[src/rtl/ex_pkg.sv]
// rtl/ex_pkg.sv - shared opcodes, FSM encoding and flag indices for the execute stage
package ex_pkg;

    localparam logic [3:0] OP_ADD = 4'd0;
    localparam logic [3:0] OP_SUB = 4'd1;
    localparam logic [3:0] OP_AND = 4'd2;
    localparam logic [3:0] OP_NOR = 4'd3;
    localparam logic [3:0] OP_SLL = 4'd4;
    localparam logic [3:0] OP_SRL = 4'd5;
    localparam logic [3:0] OP_SRA = 4'd6;
    localparam logic [3:0] OP_LHB = 4'd7;
    localparam logic [3:0] OP_MUL = 4'd8;

    typedef enum logic [1:0] {
        ST_IDLE = 2'd0,
        ST_MUL  = 2'd1,
        ST_DONE = 2'd2
    } ex_state_t;

    localparam int FLAG_N    = 0;
    localparam int FLAG_Z    = 1;
    localparam int FLAG_V    = 2;
    localparam int NUM_FLAGS = 3;

endpackage

[src/rtl/ex_mul_iter.sv]
// rtl/ex_mul_iter.sv - iterative shift-add unsigned multiplier, one multiplier bit per cycle
module ex_mul_iter #(
    parameter int WIDTH = 16
) (
    input  logic                 clk,
    input  logic                 rst,
    input  logic                 start,
    input  logic                 abort,
    input  logic [WIDTH-1:0]     mcand_in,
    input  logic [WIDTH-1:0]     mplier_in,
    output logic                 busy,
    output logic                 done,
    output logic [2*WIDTH-1:0]   product
);

    localparam int CW = $clog2(WIDTH);

    logic [2*WIDTH-1:0] mcand_q;
    logic [2*WIDTH-1:0] acc_q;
    logic [WIDTH-1:0]   mplier_q;
    logic [CW-1:0]      cnt_q;

    // done marks the cycle whose edge retires the final multiplier bit
    assign done    = busy && (cnt_q == CW'(WIDTH - 1));
    assign product = acc_q;

    always_ff @(posedge clk) begin
        if (rst) begin
            mcand_q  <= '0;
            acc_q    <= '0;
            mplier_q <= '0;
            cnt_q    <= '0;
            busy     <= 1'b0;
        end else if (abort) begin
            busy <= 1'b0;
        end else if (start) begin
            mcand_q  <= {{WIDTH{1'b0}}, mcand_in};
            mplier_q <= mplier_in;
            acc_q    <= '0;
            cnt_q    <= '0;
            busy     <= 1'b1;
        end else if (busy) begin
            if (mplier_q[0]) begin
                acc_q <= acc_q + mcand_q;
            end
            mcand_q  <= mcand_q << 1;
            mplier_q <= mplier_q >> 1;
            cnt_q    <= cnt_q + CW'(1);
            if (done) begin
                busy <= 1'b0;
            end
        end
    end

endmodule

[src/rtl/ex_stage_pipe.sv]
// rtl/ex_stage_pipe.sv - execute stage: saturating ALU, iterative MUL, PC adders, flag state
module ex_stage_pipe
    import ex_pkg::*;
#(
    parameter int WIDTH = 16,
    parameter int OFF_W = 13
) (
    input  logic                      clk,
    input  logic                      rst,
    input  logic                      in_valid,
    output logic                      in_ready,
    input  logic [WIDTH-1:0]          p0,
    input  logic [WIDTH-1:0]          p1,
    input  logic [WIDTH-1:0]          sext_in,
    input  logic                      src1sel,
    input  logic [3:0]                alu_op,
    input  logic [$clog2(WIDTH)-1:0]  shamt,
    input  logic                      flag_we,
    input  logic [WIDTH-1:0]          pc,
    input  logic [OFF_W-1:0]          offset,
    input  logic                      flush,
    output logic                      out_valid,
    input  logic                      out_ready,
    output logic [WIDTH-1:0]          alu_result,
    output logic [WIDTH-1:0]          add_result,
    output logic [WIDTH-1:0]          jump_to,
    output logic                      V,
    output logic                      Z,
    output logic                      N
);

    localparam int HALF = WIDTH / 2;
    localparam logic [WIDTH-1:0] SMAX = {1'b0, {(WIDTH-1){1'b1}}};
    localparam logic [WIDTH-1:0] SMIN = {1'b1, {(WIDTH-1){1'b0}}};

    ex_state_t state_q, state_nxt;

    logic [WIDTH-1:0]     src1, alu_res;
    logic                 alu_v;
    logic [WIDTH:0]       sum_ext, dif_ext;
    logic [WIDTH-1:0]     add_nxt, jump_nxt;
    logic                 accept, accept_mul, load_now, load_mul, load;
    logic [WIDTH-1:0]     pend_add_q, pend_jump_q;
    logic                 pend_fwe_q;
    logic                 mul_busy, mul_done;
    logic [2*WIDTH-1:0]   mul_product;
    logic [NUM_FLAGS-1:0] flags_q;
    logic [WIDTH-1:0]     ld_res, ld_add, ld_jump;
    logic                 ld_v, ld_fwe;

    assign in_ready   = (state_q == ST_IDLE) && !mul_busy && (!out_valid || out_ready);
    assign accept     = in_valid && in_ready && !flush;
    assign accept_mul = accept && (alu_op == OP_MUL);
    assign load_now   = accept && !accept_mul;
    assign load_mul   = (state_q == ST_DONE) && !flush;
    assign load       = load_now || load_mul;

    assign add_nxt  = pc + sext_in;
    assign jump_nxt = pc + {{(WIDTH-OFF_W){offset[OFF_W-1]}}, offset};

    // One guard bit on the sum/difference exposes signed overflow as a sign-bit disagreement
    always_comb begin
        src1    = src1sel ? sext_in : p1;
        sum_ext = {p0[WIDTH-1], p0} + {src1[WIDTH-1], src1};
        dif_ext = {p0[WIDTH-1], p0} - {src1[WIDTH-1], src1};
        alu_v   = 1'b0;
        alu_res = src1;
        case (alu_op)
            OP_ADD: begin
                alu_v   = sum_ext[WIDTH] ^ sum_ext[WIDTH-1];
                alu_res = alu_v ? (sum_ext[WIDTH] ? SMIN : SMAX) : sum_ext[WIDTH-1:0];
            end
            OP_SUB: begin
                alu_v   = dif_ext[WIDTH] ^ dif_ext[WIDTH-1];
                alu_res = alu_v ? (dif_ext[WIDTH] ? SMIN : SMAX) : dif_ext[WIDTH-1:0];
            end
            OP_AND:  alu_res = p0 & src1;
            OP_NOR:  alu_res = ~(p0 | src1);
            OP_SLL:  alu_res = p0 << shamt;
            OP_SRL:  alu_res = p0 >> shamt;
            OP_SRA:  alu_res = $signed(p0) >>> shamt;
            OP_LHB:  alu_res = {src1[HALF-1:0], p0[HALF-1:0]};
            default: alu_res = src1;
        endcase
    end

    always_comb begin
        ld_res  = alu_res;
        ld_v    = alu_v;
        ld_add  = add_nxt;
        ld_jump = jump_nxt;
        ld_fwe  = flag_we && (alu_op <= OP_MUL);
        if (load_mul) begin
            ld_res  = mul_product[WIDTH-1:0];
            ld_v    = |mul_product[2*WIDTH-1:WIDTH];
            ld_add  = pend_add_q;
            ld_jump = pend_jump_q;
            ld_fwe  = pend_fwe_q;
        end
    end

    always_comb begin
        state_nxt = state_q;
        case (state_q)
            ST_IDLE: if (accept_mul) state_nxt = ST_MUL;
            ST_MUL: begin
                if (flush)         state_nxt = ST_IDLE;
                else if (mul_done) state_nxt = ST_DONE;
            end
            ST_DONE: state_nxt = ST_IDLE;
            default: state_nxt = ST_IDLE;
        endcase
    end

    always_ff @(posedge clk) begin
        if (rst) state_q <= ST_IDLE;
        else     state_q <= state_nxt;
    end

    always_ff @(posedge clk) begin
        if (rst) begin
            out_valid   <= 1'b0;
            alu_result  <= '0;
            add_result  <= '0;
            jump_to     <= '0;
            flags_q     <= '0;
            pend_add_q  <= '0;
            pend_jump_q <= '0;
            pend_fwe_q  <= 1'b0;
        end else begin
            if (flush)          out_valid <= 1'b0;
            else if (load)      out_valid <= 1'b1;
            else if (out_ready) out_valid <= 1'b0;

            if (load) begin
                alu_result <= ld_res;
                add_result <= ld_add;
                jump_to    <= ld_jump;
                if (ld_fwe) begin
                    flags_q[FLAG_V] <= ld_v;
                    flags_q[FLAG_Z] <= (ld_res == '0);
                    flags_q[FLAG_N] <= ld_res[WIDTH-1];
                end
            end

            // PC results are computed at acceptance and parked until the product is ready
            if (accept_mul) begin
                pend_add_q  <= add_nxt;
                pend_jump_q <= jump_nxt;
                pend_fwe_q  <= flag_we;
            end
        end
    end

    assign V = flags_q[FLAG_V];
    assign Z = flags_q[FLAG_Z];
    assign N = flags_q[FLAG_N];

    ex_mul_iter #(.WIDTH(WIDTH)) u_mul (
        .clk       (clk),
        .rst       (rst),
        .start     (accept_mul),
        .abort     (flush),
        .mcand_in  (p0),
        .mplier_in (src1),
        .busy      (mul_busy),
        .done      (mul_done),
        .product   (mul_product)
    );

endmodule

[config.mk]
export PLATFORM = ihp-sg13g2
export DESIGN_NAME = ex_stage_pipe
export DESIGN_NICKNAME = d
export VERILOG_FILES = /design/src/rtl/ex_pkg.sv /design/src/rtl/ex_mul_iter.sv /design/src/rtl/ex_stage_pipe.sv
export SDC_FILE = /design/constraint.sdc
export NUM_CORES = 1
export LEC_CHECK = 0
export ABC_AREA = 1
export BUFFER_PORTS_ARGS = -buffer_cell sg13g2_buf_2
export CAP_MARGIN = 20
export CORE_AREA = 20 20 370 199
export CTS_BUF_LIST = sg13g2_buf_4
export DETAILED_ROUTE_END_ITERATION = 10
export DIE_AREA = 0 0 390 219
export SLEW_MARGIN = 20
export SYNTH_ARGS = -nofsm -noshare
export SYNTH_HDL_FRONTEND = slang
export SYNTH_HIERARCHICAL = 1
export SYNTH_SLANG_ARGS = --single-unit
[constraint.sdc]
create_clock -name clk -period 3.1 [get_ports clk]
set_input_delay 0.775 -clock clk [delete_from_list [all_inputs] [get_ports clk]]
set_output_delay 0.775 -clock clk [all_outputs]
set_load 0.005 [all_outputs]
==> results of run 1 <==
through the flow:
stage	hold WS, ns	setup WS (ns)	std cells
floorplan	0.2670	0.1260	2167
global placement	0.2801	-0.3221	2515
detailed placement	0.2824	-0.3843	2515
CTS	0.2955	0.06760	2576
global route	0.3168	-0.01421	2582
finish	0.2911	0.09577	2582
timing repair:
item                       in CTS  in global routing
setup endpoints to repair       0                  3
resized for setup               0                 10
hold buffers                    0                  0
setup buffers                   0                  6
cell usage in the layout, fill, tap and decap left out, types with 30 or more instances in the layout:
cell type  netlist  layout
nor2_2          30      30
o21ai_1        128     128
nand2_1        311     310
a22oi_1         92      92
nand2_2         93      94
buf_4            4      56
nor2_1         232     232
dfrbpq_1       172     172
nand3_1         82      82
a21oi_1        217     216
buf_1           86     278
tiehi            2     172
xor2_1          30      30
inv_1          234     246
xnor2_1         46      46
nand2b_1        50      50
buf_2            3     159
final cells by class:
cell class	instances	area, um2
inverter	247	1410
fill	3900	31510
tie	172	1248
sequential	172	8426
clock inverter	12	65.32
clock buffer	49	711.2
multi-input combinational	1478	13640
timing repair buffer	452	3750
flip-flops by register name (all words and copies together), names as in the netlist:
register and flops:
pend_fwe_q 1, pend_add_q 16, u_mul/product 32, u_mul/cnt_q 4
u_mul/mcand_q 32, state_q 2, out_valid 1, jump_to 16
add_result 16, pend_jump_q 16, flags_q 3, alu_result 16
u_mul/mplier_q 16, u_mul/busy 1
path summary, 6_finish.rpt:
path,startpoint,end,slack (ns),depth (start not counted)
worst min register to register,pend_fwe_q,pend_fwe_q,0.29,2
worst min-delay path,pend_fwe_q,pend_fwe_q,0.29,2
worst max-delay path,src1sel,flags_q[1],0.1,31
worst max register to register,u_mul/mcand_q[0],u_mul/product[30],0.48,34
worst register-to-register path, delay by kind of cell, from the launching register on:
| kind | cells | stage delay, ns |
|---|---|---|
| simple gates | 32 | 2.05 |
| flops | 1 | 0.23 |
| compound gates | 2 | 0.23 |
where the power goes:
group          switching [mW]  internal [mW]  total (mW)
registers              0.0180           3.06        3.08
logic                   0.545          0.347       0.892
clock network           0.592          0.591        1.18
cells by family after synthesis:
family | Yosys count
compound gates | 481
xor+xnor | 76
flops | 172
simple gates | 918
mux | 3
other cells | 2
buf+inv | 345
layer usage:
layer   routed length (um)  vias to the layer above  part of all wire (%)
Metal5                 215                        -                  0.32
Metal4                3975                       22                   6.0
Metal3               28960                      508                    43
Metal2               33460                     6757                    50
Metal1                   -                     7663                     -
==> impl_metrics.py, run 1 <==
metrics = {
    "run_status": {
        "status": "complete, but fails checks",
        "violations": "fanout limit",
    },
    "floorplanning": {
        "io_pins": 145,
        "die_w_um": 390,
        "rows": 46,
        "core-area_um2": 60760,
        "die_height_um": 219,
        "dieArea_um2": 85410,
        "start_util_pct": 39.98,
        "nWellTaps": 0,
    },
    "synthesis": {
        "synth_common_cells": "nand2_1 (311), inv_1 (234), nor2_1 (232), a21oi_1 (217), dfrbpq_1 (172)",
        "postSynthAreaPerCell_um2": 12.16,
        "yosys.area_share.simple_pct": 31.63,
        "muxShareOfSynthArea_pct": 0.2241,
        "synth-xor-area-share_pct": 4.542,
        "yosys-top-cells-area": "dfrbpq_1 (35%), nand2_1 (9.3%), a21oi_1 (8.1%)",
        "yosys_register_bits": 172,
        "syn_inst": 1997,
        "ys.warnings.count": 4,
        "yosys.cell_types.count": 38,
        "yosysMostFrequentCell": "nand2_1",
        "ys.flop_type": "dfrbpq_1",
        "synth_seq_area_share_pct": 34.70,
        "synth_compound_area_share_pct": 19.54,
        "syn_area_um2": 24290,
        "synth_top_area_share_pct": 34.70,
        "yosysTopAreaCell": "dfrbpq_1",
        "synth_comb_area_leader": "simple AND/OR/NAND/NOR gates",
    },
    "placed_design": {
        "place_area_um2": 28370,
        "place_congestion": 0.6287,
        "hpwl_mm": 55.82,
        "portBuffers": 144,
    },
    "clock_network": {
        "cts_buffer_depth": 3,
        "clock-sinks": 172,
        "numCtsBuffers": 49,
        "clk_latency_ns": 0.43,
        "cts_max_level": 5,
        "path_clk_slew_ns": 0.05,
        "cts_tree": "done",
        "cts_root_buf": "buf_4",
    },
    "finish": {
        "nets": 2664,
        "final_area_um2": 29250,
        "fin_util_pct": 48.14,
        "antennaDiodeCount": 0,
        "syn2layout_area_growth_pct": 20.42,
        "drive_gt1_share_pct": 14.99,
    },
    "worst_setup_path": {
        "worst_path_max_delay_cell": "nand3_1",
        "cp_top_family": "simple AND/OR/NAND/NOR gates",
        "cp.arrival_ns": 3.29,
        "cp.buffers_inverters": 3,
        "crit_path_start_kind": "primary input",
        "crit_path_frequent_cell": "nand2_2",
        "required_ns": 3.39,
        "path_class": "in2reg",
        "worstSetupEndpointType": "register",
        "slowest_delay_ns": 0.18,
        "crit_fanout": 8,
    },
    "routing": {
        "first_pass_iters": 5,
        "via_per_inst": 5.790,
        "drt_wl_total_mm": 66.62,
        "ant_nets": 0,
        "drcViolationCount": 0,
        "vias": 14950,
        "wl_per_cell_um": 25.80,
        "drtIter0Drc": 1047,
    },
    "flow_run": {
        "drv_cap": 0,
    },
    "global_route": {
        "grt_pass1_vias": 14470,
        "grt-busiest-layer": "Metal2",
        "grt_overflow": 0,
        "antenna_found_initial": 0,
        "grt_use_total_pct": 10.02,
        "grt_pass1_wl_mm": 99.95,
        "grt_use_metal2_pct": 24.50,
        "gr-usage-metal3_pct": 15.91,
        "grt_max_degree": 17,
        "grt_use_metal4_pct": 0.6567,
    },
    "timing": {
        "setup_violations": 0,
        "drv_slew": 0,
        "worstMarginPinSlew_ns": 0.6567,
        "setup_tns_ns": 0,
        "period_minus_slack_ns": 3.004,
        "skew_ns": 0.02454,
        "max_freq_ghz": 0.3329,
        "period_share_pct": 96.91,
        "slew_headroom_pct": 73.81,
        "drv_fanout": 1,
        "finalHoldViolCount": 0,
    },
    "power_and_ir_drop": {
        "power_density_nw_per_um2": 176.1,
        "total_power_mw": 5.152,
        "ir_drop_mv": 7.724,
        "p_leak_nw": 2049,
    },
    "min_path": {
        "hold_class": "reg2reg",
    },
}
(Power assumes the default switching activity.)
==> run 2: changes to the inputs <==
- ABC_AREA: 1 -> default
- CORE_AREA: 20 20 370 199 -> 20 20 395 211
- DIE_AREA: 0 0 390 219 -> 0 0 415 231
==> impl_metrics.py, run 2 <==
metrics = {
    "floorplanning": {
        "dieArea_um2": 95870,
        "rows": 49,
        "core-area_um2": 69350,
        "die_height_um": 231,
        "nWellTaps": 0,
        "io_pins": 145,
        "start_util_pct": 40.20,
        "die_w_um": 415,
    },
    "routing": {
        "first_pass_iters": 5,
        "drtIter0Drc": 1167,
        "drt_wl_total_mm": 75.26,
        "drcViolationCount": 0,
        "wl_per_cell_um": 29.53,
        "via_per_inst": 6.454,
        "vias": 16450,
        "ant_nets": 0,
    },
    "clock_network": {
        "cts_max_level": 5,
        "clock-sinks": 172,
        "cts_buffer_depth": 3,
        "cts_resized": 0,
        "path_clk_slew_ns": 0.05,
        "cts_tree": "done",
        "clk_latency_ns": 0.42,
        "cts_setup_buffers": 0,
        "cts_root_buf": "buf_4",
        "numCtsBuffers": 49,
        "cts_hold_buf": 0,
    },
    "timing": {
        "period_share_pct": 90.02,
        "worstMarginPinSlew_ns": 0.7049,
        "period_minus_slack_ns": 2.791,
        "slew_headroom_pct": 71.89,
        "setup_tns_ns": 0,
        "max_freq_ghz": 0.3583,
        "setup_violations": 0,
        "skew_ns": 0.01537,
        "finalHoldViolCount": 0,
        "drv_fanout": 1,
        "drv_slew": 0,
        "rsz0062_at_grt": "false",
    },
    "synthesis": {
        "synth_top_area_share_pct": 30.23,
        "synth_common_cells": "nand2_1 (233), a21oi_1 (208), nor2_1 (204), o21ai_1 (178), dfrbpq_1 (172)",
        "syn_inst": 2130,
        "ys.flop_type": "dfrbpq_1",
        "syn_area_um2": 27880,
        "yosysMostFrequentCell": "nand2_1",
        "yosys-top-cells-area": "dfrbpq_1 (30%), a21oi_1 (6.8%), nand2_1 (6.1%)",
        "ys.warnings.count": 4,
        "postSynthAreaPerCell_um2": 13.09,
        "yosys.cell_types.count": 43,
        "synth_seq_area_share_pct": 30.23,
        "yosysTopAreaCell": "dfrbpq_1",
        "yosys_register_bits": 172,
    },
    "worst_setup_path": {
        "path_class": "in2reg",
        "crit_fanout": 8,
        "worst_path_max_delay_cell": "a221oi_1",
        "worstSetupEndpointType": "register",
        "required_ns": 3.38,
        "slowest_delay_ns": 0.26,
        "path_cells": "buf_2 > buf_8 > mux2_1 > a21oi_1 > o21ai_1 > nand3b_1 > a221oi_1 > buf_8 > a21oi_1 > a221oi_1 > nand3b_1 > nand4_1 > a22oi_1 > nand4_1 > o21ai_1",
        "cp.arrival_ns": 3.07,
        "crit_path_start_kind": "primary input",
    },
    "power_and_ir_drop": {
        "p_int_mw": 4.036,
        "sequentialPowerShare_pct": 58.2,
        "combPwrFrac_pct": 19.2,
        "p_sw_share_pct": 23.61,
        "netSwitchingPower_mw": 1.248,
        "clkPwrFrac_pct": 22.6,
        "power_density_nw_per_um2": 169.2,
        "ir_drop_mv": 9.932,
        "total_power_mw": 5.286,
        "p_leak_nw": 2477,
    },
    "flow_run": {
        "drv_cap": 0,
    },
    "finish": {
        "drive_gt1_share_pct": 9.965,
        "layout_common_cells": "nand2_1 (233), buf_1 (228), a21oi_1 (208), nor2_1 (204), o21ai_1 (178)",
        "n_fill_cell": 4410,
        "syn2layout_area_growth_pct": 12.06,
        "layout_commonest_cell": "nand2_1",
        "antennaDiodeCount": 0,
        "instances_no_fill": 2549,
        "nets": 2631,
    },
    "global_route": {
        "grt_overflow": 0,
        "grt_pass1_vias": 15930,
        "grt_pass1_wl_mm": 112.8,
        "grt_max_degree": 17,
        "antenna_found_initial": 0,
        "grt_use_total_pct": 9.934,
    },
    "placed_design": {
        "hpwl_mm": 62.30,
        "place_congestion": 0.5554,
        "dp.cells": 2488,
        "portBuffers": 144,
    },
    "run_status": {
        "violations": "fanout limit",
        "status": "complete, but fails checks",
    },
    "min_path": {
        "hold_class": "reg2reg",
    },
}
-- run 2: cell count changes in the layout (fill, tap and decap cells not counted), moves of 39 or more --
| cell | change |
|---|---|
| and2_1 | +45 |
| buf_1 | -50 |
| inv_1 | -159 |
| mux2_1 | +39 |
| nand2_1 | -77 |
| nand2_2 | -93 |
| nor3_1 | +70 |
| o21ai_1 | +50 |
| xnor2_1 | +39 |
-- run 2: kinds of logic after synthesis --
logic type                Yosys count  share of synthesized area [%]
AOI/OAI and AO/OA                 578                          20.92
xor gates and xnor gates          121                          6.301
buffers and inverters             292                          8.593
DFF                               172                          30.23
muxes                              64                          5.611
other                               2                        0.05208
and+or+nand+nor                   901                          28.29
-- run 2: stage by stage --
step                      util, %  hold WS [ns]  setup WS (ns)  instance area (um2)
after floorplan                 -        0.2742         0.3254                29110
after global placement      43.93        0.2852       -0.02639                30460
after detailed placement    43.93        0.2875       -0.01672                30460
after CTS                   45.05        0.3007         0.4265                31240
after global routing        45.05        0.3158         0.2163                31240
final                       45.05        0.2991         0.3094                31240
-- run 2: per-layer routing --
layer / wire length [um] / global-route usage, % / vias up / share of wire [%]
Metal5: 96 / 0 / - / 0.13
Metal4: 4518 / 0.4094 / 21 / 6.0
Metal3: 34290 / 16.61 / 639 / 46
Metal2: 36360 / 23.38 / 7560 / 48
Metal1: - / - / 8231 / -
-- run 2: worst max-delay path: cells and delay by family --
family | cells | cell delay, ns
AOI/OAI and AO/OA | 7 | 1.10
muxes | 1 | 0.19
and+or+nand+nor | 4 | 0.65
buffers and inverters | 3 | 0.36
-- run 2: area by class of cell --
| type | count | area [um2] | area share, % |
|---|---|---|---|
| clock buffer | 49 | 711.2 | 2.277 |
| clock inverter | 12 | 65.32 | 0.2091 |
| inverter | 78 | 433.6 | 1.388 |
| multi-input combinational | 1664 | 17040 | 54.55 |
| sequential | 172 | 8426 | 26.97 |
| tie | 172 | 1248 | 3.996 |
| timing repair buffer | 402 | 3313 | 10.61 |
-- run 2: power groups by stage --
stage               sequential [mW]  clock (mW)  combinational [mW]
CTS                            3.08        1.21               0.996
finish                         3.08        1.19                1.01
detailed placement             3.12           0               0.992
global route                   3.08        1.31                1.10
global placement               3.12           0               0.990
floorplan                      3.11           0               0.669
-- run 2: worst paths after layout --
path                                       start           endpoint  slack [ns]  cells past startpoint
worst min register to register     alu_result[7]      alu_result[7]        0.30                      2
worst max-delay path                     src1sel         flags_q[1]        0.31                     15
worst min-delay path               alu_result[7]      alu_result[7]        0.30                      2
worst max register to register  u_mul/mcand_q[0]  u_mul/product[29]        0.49                     12
